$ cat src/rtl/mult_pkg.sv
// Shared definitions for the sequential multiplier: FSM encodings and default operand width.
package mult_pkg;

    localparam int DEF_WIDTH = 4;

    typedef enum logic [1:0] {
        IDLE = 2'd0,
        CALC = 2'd1,
        DONE = 2'd2
    } state_t;

endpackage

$ cat src/rtl/sign_mag_conv.sv
// Converts one operand to an unsigned magnitude plus sign bit; in unsigned mode the sign is 0.
module sign_mag_conv #(
    parameter int WIDTH = 4
) (
    input  logic [WIDTH-1:0] operand,
    input  logic             signed_mode,
    output logic [WIDTH-1:0] mag,
    output logic             sign
);

    // The most-negative value negates to itself, which is its correct unsigned magnitude.
    assign sign = signed_mode & operand[WIDTH-1];
    assign mag  = sign ? (~operand + 1'b1) : operand;

endmodule

$ cat src/rtl/seq_multiplier.sv
// Shift-add multiplier: one iteration per clock, WIDTH iterations per result, start/done handshake.
module seq_multiplier
    import mult_pkg::*;
#(
    parameter int WIDTH = DEF_WIDTH
) (
    input  logic               clk,
    input  logic               rst_n,
    input  logic               start,
    input  logic [WIDTH-1:0]   a,
    input  logic [WIDTH-1:0]   b,
    input  logic               signed_mode,
    output logic               busy,
    output logic               done,
    output logic [2*WIDTH-1:0] product
);

    localparam int CW = $clog2(WIDTH);
    localparam int PW = 2 * WIDTH;

    state_t           state_reg;
    logic [CW-1:0]    cnt_reg;
    logic [WIDTH-1:0] mcand_reg;
    logic [PW:0]      acc_reg;
    logic             neg_reg;
    logic             busy_reg;
    logic             done_reg;
    logic [PW-1:0]    product_reg;

    logic [WIDTH-1:0] mag_a;
    logic [WIDTH-1:0] mag_b;
    logic             sign_a;
    logic             sign_b;
    logic [WIDTH:0]   sum_next;
    logic [PW:0]      acc_next;
    logic [PW-1:0]    result_next;

    sign_mag_conv #(.WIDTH(WIDTH)) u_conv_a (
        .operand     (a),
        .signed_mode (signed_mode),
        .mag         (mag_a),
        .sign        (sign_a)
    );

    sign_mag_conv #(.WIDTH(WIDTH)) u_conv_b (
        .operand     (b),
        .signed_mode (signed_mode),
        .mag         (mag_b),
        .sign        (sign_b)
    );

    // Accumulator layout is {carry, high half, low half}; the multiplier magnitude starts in the
    // low half and is consumed from bit 0 as the partial product shifts in from the top.
    always_comb begin
        sum_next    = acc_reg[PW:WIDTH] + (acc_reg[0] ? {1'b0, mcand_reg} : '0);
        acc_next    = {1'b0, sum_next, acc_reg[WIDTH-1:1]};
        result_next = neg_reg ? (~acc_next[PW-1:0] + 1'b1) : acc_next[PW-1:0];
    end

    always_ff @(posedge clk or negedge rst_n) begin
        if (!rst_n) begin
            state_reg   <= IDLE;
            cnt_reg     <= '0;
            mcand_reg   <= '0;
            acc_reg     <= '0;
            neg_reg     <= 1'b0;
            busy_reg    <= 1'b0;
            done_reg    <= 1'b0;
            product_reg <= '0;
        end else begin
            done_reg <= 1'b0;
            case (state_reg)
                IDLE, DONE: begin
                    if (start) begin
                        mcand_reg <= mag_a;
                        acc_reg   <= {{(WIDTH + 1){1'b0}}, mag_b};
                        neg_reg   <= sign_a ^ sign_b;
                        cnt_reg   <= '0;
                        busy_reg  <= 1'b1;
                        state_reg <= CALC;
                    end else begin
                        state_reg <= IDLE;
                    end
                end
                CALC: begin
                    acc_reg <= acc_next;
                    cnt_reg <= cnt_reg + 1'b1;
                    if (cnt_reg == CW'(WIDTH - 1)) begin
                        product_reg <= result_next;
                        busy_reg    <= 1'b0;
                        done_reg    <= 1'b1;
                        cnt_reg     <= '0;
                        state_reg   <= DONE;
                    end
                end
                default: begin
                    busy_reg  <= 1'b0;
                    state_reg <= IDLE;
                end
            endcase
        end
    end

    assign busy    = busy_reg;
    assign done    = done_reg;
    assign product = product_reg;

endmodule

$ cat config.mk
export PLATFORM = ihp-sg13g2
export DESIGN_NAME = seq_multiplier
export DESIGN_NICKNAME = d
export VERILOG_FILES = /design/src/rtl/mult_pkg.sv /design/src/rtl/sign_mag_conv.sv /design/src/rtl/seq_multiplier.sv
export SDC_FILE = /design/constraint.sdc
export NUM_CORES = 1
export LEC_CHECK = 0
export BUFFER_PORTS_ARGS = -buffer_cell sg13g2_buf_4
export CAP_MARGIN = 20
export CORE_ASPECT_RATIO = 0.75
export CORE_MARGIN = 20
export CORE_UTILIZATION = 30
export CTS_BUF_LIST = sg13g2_buf_2
export CTS_CLUSTER_SIZE = 8
export DETAILED_ROUTE_END_ITERATION = 10
export GPL_ROUTABILITY_DRIVEN = 0
export PLACE_DENSITY_LB_ADDON = 0.25
export SYNTH_ARGS = -nofsm -noshare
export SYNTH_HDL_FRONTEND = slang
export SYNTH_SLANG_ARGS = --single-unit
$ cat constraint.sdc
create_clock -name clk -period 2.8 [get_ports clk]
set_input_delay 0 -clock clk [delete_from_list [all_inputs] [get_ports clk]]
set_output_delay 0 -clock clk [all_outputs]
set_load 0.1 [all_outputs]
==> results of run 1 <==
logic make-up (layout without fill, tap and decap cells):
kind of cell / count (synthesis) / after routing / synth area share [%]
flip-flops: 27 / 27 / 44.7
buffers and inverters: 16 / 53 / 6.50
multiplexers: 9 / 9 / 5.58
AND/OR/NAND/NOR: 73 / 73 / 20.9
XOR/XNOR: 17 / 17 / 8.34
AO/OA/AOI/OAI: 43 / 43 / 14.0
cell usage after synthesis (7+ instances only):
cell type	count	area share (%)
o21ai_1	28	8.6
dfrbpq_1	27	45
nand2_1	27	6.6
nand3_1	12	3.7
xor2_1	11	5.4
nor2_1	10	2.5
mux2_1	8	4.9
nand2b_1	7	2.1
worst max-delay path by stage:
stage,start,end,slack (ns),depth (start not counted)
floorplan,mcand_reg[1],product[6],1.51,7
global placement,acc_reg[4],product[6],1.32,8
detailed placement,acc_reg[4],product[6],1.28,8
CTS,acc_reg[4],product[6],1.25,8
global route,acc_reg[4],product[6],1.07,8
finish,acc_reg[4],product[6],1.24,8
routing by layer:
layer   vias up  GRT usage, %  share of wire (%)
Metal1      732             -                  -
Metal2      584          7.19                 44
Metal3        7          7.10                 55
Metal4        2             0               0.47
Metal5        -             0               0.49
layout make-up:
cell class                      count  area (um2)
Fill cell                         624        6140
Clock inverter                      1        5.44
Timing Repair Buffer               41         513
Inverter                            6        32.7
Sequential cell                    27        1320
Clock buffer                        5        45.4
Multi-Input combinational cell    142        1440
per-stage QoR:
| stage | utilization [%] | cells | total power (uW) |
|---|---|---|---|
| after floorplan | - | 185 | 1530 |
| after CTS | 35.2 | 221 | 1800 |
| after detailed placement | 33.7 | 209 | 1680 |
| after global routing | 35.4 | 222 | 1900 |
| final | 35.4 | 222 | 1790 |
| after global placement | 33.7 | 209 | 1680 |
critical path, delay by kind of cell (launching register included):
kind                   cells  cell delay (ns)
AND/OR/NAND/NOR            1             0.15
flip-flops                 1             0.24
multiplexers               1             0.14
AO/OA/AOI/OAI              4             0.63
XOR/XNOR                   1             0.12
buffers and inverters      1             0.16
where the power goes:
group | switching, uW | internal [uW]
registers | 115 | 754
logic | 502 | 301
clock network | 76.4 | 37.1
total | 694 | 1090
==> run_results.csv, run 1 <==
group,metric,value,unit
run_status,outcome,"finished clean",
floorplan,dieArea,0.0195,mm2
clock_tree,h-tree-depth,2,
route,ant_nets,0,
synth,syn-cell-area,0.00296,mm2
floorplan,chipWidth,155,um
route,wl_metal2,2190,um
route,drt_first_pass_iters,4,
route,via_count,1325,
timing,rsz0062_at_grt,"no",
global_routing,antenna_found_initial,0,
clock_tree,ctsLongestPathBuffers,2,
job,max-cap-violations,0,
timing,timing.final.ws_setup,1.24,ns
synth,synth_seq_cells,27,
synth,synth.avg_cell_area,16.0,um2
floorplan,num_rows,22,
placement,dp_hpwl,3900,um
cells_and_area,final_nets,235,
synth,yosys_most_used_dff,"dfrbpq_1",
global_routing,grt_max_degree,9,
worst_setup_path,path_class,"flop to flop",
worst_setup_path,r2r-end,"product[6]",
synth,ys_types,27,
timing,worst_pin_slew,0.377,ns
floorplan,taps,0,
worst_setup_path,cp_max_fo,7,
hold_path,hold_class,"primary input to flop",
clock_tree,cts_tree,"done",
cells_and_area,final_common_cell,"o21ai_1",
worst_setup_path,crit_path_start_kind,"flop",
route,dr_wl_metal4,23,um
cells_and_area,final_area,0.00336,mm2
power,vdd_drop_max,3710,uV
global_routing,grt_pass1_wl,8010,um
synth,synth_warnings,1,
route,wl_metal3,2700,um
clock_tree,clk_pin_slew_worst_paths,0.08,ns
route,viasPerCell,5.97,
cells_and_area,drive_gt1_share,12.6,%
hold_path,hold_depth,3,
worst_setup_path,crit_top_cell,"o21ai_1",
hold_path,holdPathEnd,"acc_reg[2]",
floorplan,start_util,31.1,%
timing,fin_tns_setup,0,ns
placement,dpl_cell_area,0.00320,mm2
clock_tree,clk_latency,0.21,ns
timing,drv_fanout,0,
timing,post-route-period-util,55.7,%
route,drcViolationCount,0,
cells_and_area,syn_to_final_growth,13.7,%
timing,finalHoldViolCount,0,
clock_tree,cts_resized,0,
placement,io_buffers,21,
global_routing,grt.total_usage,3.58,%
worst_setup_path,reg2reg_depth,8,
clock_tree,postCtsSetupBuffers,0,
timing,maxSlewHeadroom,84.9,%
floorplan,core_area,0.00950,mm2
timing,fmaxAchievable,641,MHz
worst_setup_path,crit_slowest_cell,"a221oi_1",
synth,synthCells,185,
floorplan,num_io_pins,22,
timing,setup_viol,0,
clock_tree,clock_sinks,27,
clock_tree,cts_hold_buf,6,
route,wl_per_cell,22.3,um
power,p_leak,0.399,uW
hold_path,hold_start,"b[2]",
synth,seq_area_frac_synth,44.7,%
worst_setup_path,r2r_slack,1.24,ns
worst_setup_path,slowest_delay,0.34,ns
floorplan,die_h,126,um
cells_and_area,num_antenna_cells,0,
timing,fin_hold_ws,0.0270,ns
power,pwr_density_cell,531,mW/mm2
worst_setup_path,r2r_start,"acc_reg[4]",
route,dr.first_iter.drc_count,35,
clock_tree,root_buffer,"buf_2",
global_routing,grt_pass1_vias,1403,
timing,period_minus_slack,1.56,ns
worst_setup_path,arrival,1.65,ns
route,routed_wl,4940,um
global_routing,grt_overflow,0,
synth,synth_nets,197,
worst_setup_path,end_kind,"flop",
timing,fin_skew,0.00390,ns
worst_setup_path,crit_chain,"buf_1, and2_2, o21ai_1, mux2_1, a221oi_1, a21oi_1, xor2_1, o21ai_1",
worst_setup_path,crit_required,2.89,ns
placement,place_ws,1.28,ns
cells_and_area,final_cell_mix,"o21ai_1, nand2_1, dfrbpq_1, buf_4, buf_1",
timing,final_max_slew_viol_count,0,
clock_tree,cts_buffers,5,
No activity file was read; power rests on OpenSTA's default activity.
==> run 2: changes to the inputs <==
--- a/config.mk
+++ b/config.mk
@@ -5,6 +5,7 @@
 export SDC_FILE = /design/constraint.sdc
 export NUM_CORES = 1
 export LEC_CHECK = 0
+export ABC_AREA = 1
 export BUFFER_PORTS_ARGS = -buffer_cell sg13g2_buf_4
 export CAP_MARGIN = 20
 export CORE_ASPECT_RATIO = 0.75
==> constraint.sdc (replaced) <==
create_clock -name clk -period 1.6 [get_ports clk]
set_input_delay 0 -clock clk [delete_from_list [all_inputs] [get_ports clk]]
set_output_delay 0 -clock clk [all_outputs]
set_load 0.1 [all_outputs]
==> run_results.csv, run 2 <==
group,metric,value,unit
clock_tree,cts_buffers,5,
worst_setup_path,path_class,"flop to flop",
worst_setup_path,crit_required,1.69,ns
clock_tree,postCtsSetupBuffers,0,
job,max-cap-violations,0,
worst_setup_path,cp_max_fo,8,
timing,drv_fanout,0,
synth,synth_compound_area_share,14.6,%
synth,seq_area_frac_synth,50.6,%
worst_setup_path,path_buf_inv,3,
global_routing,grt_pass1_vias,1335,
clock_tree,h-tree-depth,2,
cells_and_area,seqCellArea,0.00132,mm2
placement,dp_hpwl,3570,um
clock_tree,clk_latency,0.21,ns
placement,place_ws,0.230,ns
worst_setup_path,crit_chain,"inv_1, nor2_2, inv_2, a21oi_1, nor2_1, inv_1, a21o_1, o21ai_1",
power,p_leak,0.328,uW
route,wl_per_cell,20.4,um
clock_tree,clock_sinks,27,
synth,synth_top_area_share,50.6,%
synth,synthCells,182,
synth,synth_warnings,1,
cells_and_area,final_util,37.9,%
timing,timing.final.ws_setup,0.251,ns
floorplan,start_util,32.2,%
synth,syn-cell-area,0.00261,mm2
hold_path,hold_class,"primary input to flop",
clock_tree,root_buffer,"buf_2",
timing,finalHoldViolCount,0,
timing,worst_pin_slew,0.320,ns
power,vdd_drop_max,6890,uV
floorplan,chipWidth,148,um
worst_setup_path,slowest_delay,0.30,ns
floorplan,die_h,121,um
cells_and_area,multiInputGateArea,0.00112,mm2
timing,rsz0062_at_grt,"no",
floorplan,dieArea,0.0179,mm2
global_routing,grt_overflow,0,
placement,io_buffers,21,
synth,synth.avg_cell_area,14.4,um2
synth,yosysMostFrequentCell,"nand2_1",
global_routing,grt.total_usage,3.79,%
worst_setup_path,crit_slowest_cell,"nor2_1",
synth,ys_types,19,
floorplan,taps,0,
cells_and_area,num_antenna_cells,0,
power,pwr_density_cell,993,mW/mm2
worst_setup_path,arrival,1.44,ns
timing,fin_skew,0.00342,ns
cells_and_area,drive_gt1_share,14.2,%
cells_and_area,final_nets,232,
cells_and_area,syn_to_final_growth,17.8,%
synth,yosys-top-cells-area,"dfrbpq_1, nand2_1, a21oi_1, nor2_1, o21ai_1",
floorplan,core_area,0.00813,mm2
route,drt_first_pass_iters,5,
timing,setup_viol,0,
worst_setup_path,crit_top_cell,"inv_1",
timing,maxSlewHeadroom,87.2,%
floorplan,num_io_pins,22,
global_routing,grt_max_degree,9,
placement,placed_cells,207,
run_status,outcome,"finished clean",
timing,fmaxAchievable,741,MHz
worst_setup_path,end_kind,"flop",
synth,yosys.area_share.simple,24.0,%
worst_setup_path,crit_path_start_kind,"flop",
synth,synthTopCellsByCount,"nand2_1, dfrbpq_1, nor2_1, inv_1, a21oi_1",
clock_tree,ctsLongestPathBuffers,2,
worst_setup_path,crit_family,"simple AND/OR/NAND/NOR gates",
clock_tree,clk_pin_slew_worst_paths,0.08,ns
floorplan,num_rows,20,
timing,post-route-period-util,84.3,%
route,viasPerCell,5.69,
cells_and_area,final_common_cell,"nand2_1",
synth,synth_seq_cells,27,
global_routing,antenna_found_initial,0,
synth,synth_comb_area_leader,"simple AND/OR/NAND/NOR gates",
cells_and_area,final_cell_mix,"nand2_1, dfrbpq_1, inv_1, nor2_1, buf_4",
synth,synth_top_area_cell,"dfrbpq_1",
global_routing,grt_pass1_wl,7610,um
route,via_count,1246,
cells_and_area,fill_cells,537,
route,routed_wl,4470,um
cells_and_area,stdcell_count,219,
route,ant_nets,0,
timing,final_max_slew_viol_count,0,
route,drcViolationCount,0,
timing,fin_hold_ws,0.00583,ns
route,dr.first_iter.drc_count,80,
synth,synth_nets,194,
timing,fin_tns_setup,0,ns
synth,yosys_most_used_dff,"dfrbpq_1",
timing,period_minus_slack,1.35,ns
synth,synth-xor-area-share,4.44,%
clock_tree,cts_tree,"done",
synth,synth.mux.area_fraction,0,%
## run 2: what timing repair did
action                                  CTS  global route
endpoints found under the setup margin    0             0
hold buffers                              6             0
gates resized for setup                   0             0
endpoints found under the hold margin     8             0
## run 2: worst paths after layout
kind | startpoint | endpoint | slack, ns | cells past startpoint
min | a[2] | mcand_reg[2] | 0.006 | 3
max | state_reg[0] | product[2] | 0.25 | 8
min reg2reg | product[2] | product[2] | 0.31 | 2
min in group asynchronous | rst_n | product[0] | 0.35 | 2
max reg2reg | state_reg[0] | product[2] | 0.25 | 8
max in group asynchronous | rst_n | product[6] | 0.95 | 3
## run 2: area by class of cell
class                   instances  area share (%)
clock inverters                 1           0.177
inverters                      23            4.12
multi-input cells             129            36.5
repair buffers                 34            14.7
flip-flops and latches         27            43.0
clock buffers                   5            1.47
## run 2: cell families (layout without fill, tap and decap cells)
logic type / after synthesis / in the layout
xor gates and xnor gates: 8 / 8
AOI/OAI and AO/OA: 41 / 41
DFF: 27 / 27
buffers and inverters: 26 / 63
and+or+nand+nor: 80 / 80
## run 2: where the power goes
part           internal (uW)  switching, uW  total (uW)
Sequential              1330            128        1460
Clock                   65.2            143         208
Combinational            436            957        1390
## run 2: per-layer routing
layer / wire, um / up-vias / track usage (%)
Metal1: - / 682 / -
Metal2: 2230 / 549 / 8.58
Metal3: 2210 / 15 / 6.81
Metal4: 42 / 0 / 0
Metal5: 0 / - / 0
## run 2: through the flow
stage                     area [um2]  power (uW)
final                           3080        3060
after global routing            3080        3260
after detailed placement        2930        2880
after global placement          2930        2880
after CTS                       3080        3090
after floorplan                 2610        2530
## run 2: worst min-delay path, stage by stage
cell and delay [ns]:
buf_4 0.06, xnor2_1 0.08, a21oi_1 0.05
==> run 3: changes to the inputs <==
==> constraint.sdc (replaced) <==
create_clock -name clk -period 1.1 [get_ports clk]
set_input_delay 0 -clock clk [delete_from_list [all_inputs] [get_ports clk]]
set_output_delay 0 -clock clk [all_outputs]
set_load 0.1 [all_outputs]
==> run_results.csv, run 3 (synthesis gave the netlist of run 2 again) <==
group,metric,value,unit
run_status,outcome,"finished with violations",
run_status,violations,"setup timing",
timing,drv_fanout,0,
global_routing,grtUsagemetal2,9.14,%
clock_tree,clk_pin_slew_worst_paths,0.08,ns
timing,fin_skew,0.00733,ns
placement,dp_hpwl,3780,um
global_routing,grt_overflow,0,
route,wl_metal3,2250,um
hold_path,hold_depth,3,
timing,finalHoldViolCount,0,
worst_setup_path,reg2reg_depth,10,
route,ant_nets,0,
cells_and_area,syn_to_final_growth,29.8,%
power,vdd_drop_max,15700,uV
global_routing,grt_pass1_vias,1430,
global_routing,grt_util_metal3,6.97,%
worst_setup_path,path_class,"flop to flop",
route,routed_wl,4730,um
timing,fmaxAchievable,871,MHz
timing,setup_viol,4,
worst_setup_path,r2r_start,"acc_reg[4]",
route,dr.first_iter.drc_count,58,
route,drt_first_pass_iters,4,
floorplan,num_io_pins,22,
worst_setup_path,arrival,1.25,ns
global_routing,use_metal4,0,%
clock_tree,cts_buffers,5,
floorplan,num_rows,20,
clock_tree,ctsLongestPathBuffers,2,
power,p_total,4800,uW
route,wl_per_cell,18.3,um
global_routing,busiest_layer,"Metal2",
cells_and_area,fill_cells,537,
timing,final_max_slew_viol_count,0,
route,drcViolationCount,0,
timing,fin_hold_ws,0.00880,ns
timing,worst_pin_slew,0.307,ns
timing,period_minus_slack,1.15,ns
timing,rsz0062_at_grt,"yes",
route,dr_wl_metal4,35,um
timing,post-route-period-util,104,%
cells_and_area,drive_gt1_share,16.7,%
route,via_count,1355,
cells_and_area,final_cell_mix,"buf_1, nand2_1, dfrbpq_1, inv_1, buf_4",
timing,maxSlewHeadroom,87.8,%
hold_path,hold_start,"a[2]",
global_routing,grt.total_usage,3.96,%
worst_setup_path,end_kind,"flop",
worst_setup_path,crit_required,1.20,ns
cells_and_area,final_common_cell,"buf_1",
power,pwr_density_cell,1410,mW/mm2
clock_tree,root_buffer,"buf_2",
hold_path,hold_class,"primary input to flop",
floorplan,chipWidth,148,um
route,viasPerCell,5.25,
worst_setup_path,r2r_slack,-0.05,ns
clock_tree,cts_tree,"done",
floorplan,die_h,121,um
worst_setup_path,cp_max_fo,4,
worst_setup_path,r2r-end,"product[7]",
floorplan,start_util,32.2,%
power,p_leak,0.308,uW
global_routing,grt_pass1_wl,8030,um
floorplan,dieArea,0.0179,mm2
cells_and_area,num_antenna_cells,0,
route,wl_metal2,2450,um
clock_tree,clock_sinks,27,
clock_tree,h-tree-depth,2,
floorplan,core_area,0.00813,mm2
placement,io_buffers,21,
floorplan,taps,0,
placement,dpl_cell_area,0.00314,mm2
cells_and_area,final_area,0.00339,mm2
timing,timing.final.ws_setup,-0.0480,ns
cells_and_area,final_nets,271,
job,max-cap-violations,0,
clock_tree,clk_latency,0.21,ns
worst_setup_path,crit_path_start_kind,"flop",
cells_and_area,final_util,41.8,%
hold_path,holdPathEnd,"mcand_reg[2]",
global_routing,antenna_found_initial,0,
global_routing,grt_max_degree,9,
run 3: cell types whose count changed in the layout (fill, tap and decap cells not counted), sizes merged:
cell         before  now
buf              33   73
dlygate4sd3       6    5
run 3: cell type report:
type                            count  area [um2]  area share, %
Sequential cell                    27        1320           39.0
Multi-Input combinational cell    129        1150           34.0
Timing Repair Buffer               73         738           21.8
Inverter                           23         127           3.74
Clock buffer                        5        45.4           1.34
Clock inverter                      1        5.44          0.160
run 3: how the worst max path moves through the flow:
| stage | start | end | slack [ns] |
|---|---|---|---|
| after floorplan | acc_reg[0] | product[7] | 0.02 |
| after global placement | acc_reg[0] | product[7] | -0.03 |
| after detailed placement | acc_reg[0] | product[7] | -0.09 |
| after CTS | acc_reg[0] | acc_reg[3] | -0.06 |
| after global routing | mcand_reg[1] | product[7] | -0.20 |
| final | acc_reg[4] | product[7] | -0.05 |
run 3: critical path, stage by stage (launching register included):
cell	delay [ns]
dfrbpq_1	0.22
nand3_1	0.10
buf_2	0.10
o21ai_1	0.10
nand2_2	0.10
nand2_2	0.05
nand3_1	0.09
o21ai_1	0.13
nand2_1	0.07
nand3_1	0.04
nand2_1	0.04
run 3: layer usage:
metal	up-vias	share of wire (%)
Metal1	767	-
Metal2	580	52
Metal3	8	47
Metal4	0	0.74
Metal5	-	0
run 3: what timing repair did:
action,4_1_cts,5_1_grt
hold buffers,5,0
setup endpoints to repair,4,8
resized for setup,5,5
hold endpoints to repair,7,0
setup buffers,11,2
pin swaps,3,3
run 3: power breakdown:
part	internal, uW	switching [uW]
sequential	1940	177
combinational	868	1520
clock	94.7	206
run 3: metrics by stage:
stage,std cells,setup WS [ns],TNS (ns)
global route,258,-0.197,-0.788
floorplan,182,0.0243,0
detailed placement,234,-0.0934,-0.177
CTS,256,-0.0578,-0.149
finish,258,-0.0480,-0.108
global placement,234,-0.0302,-0.0463
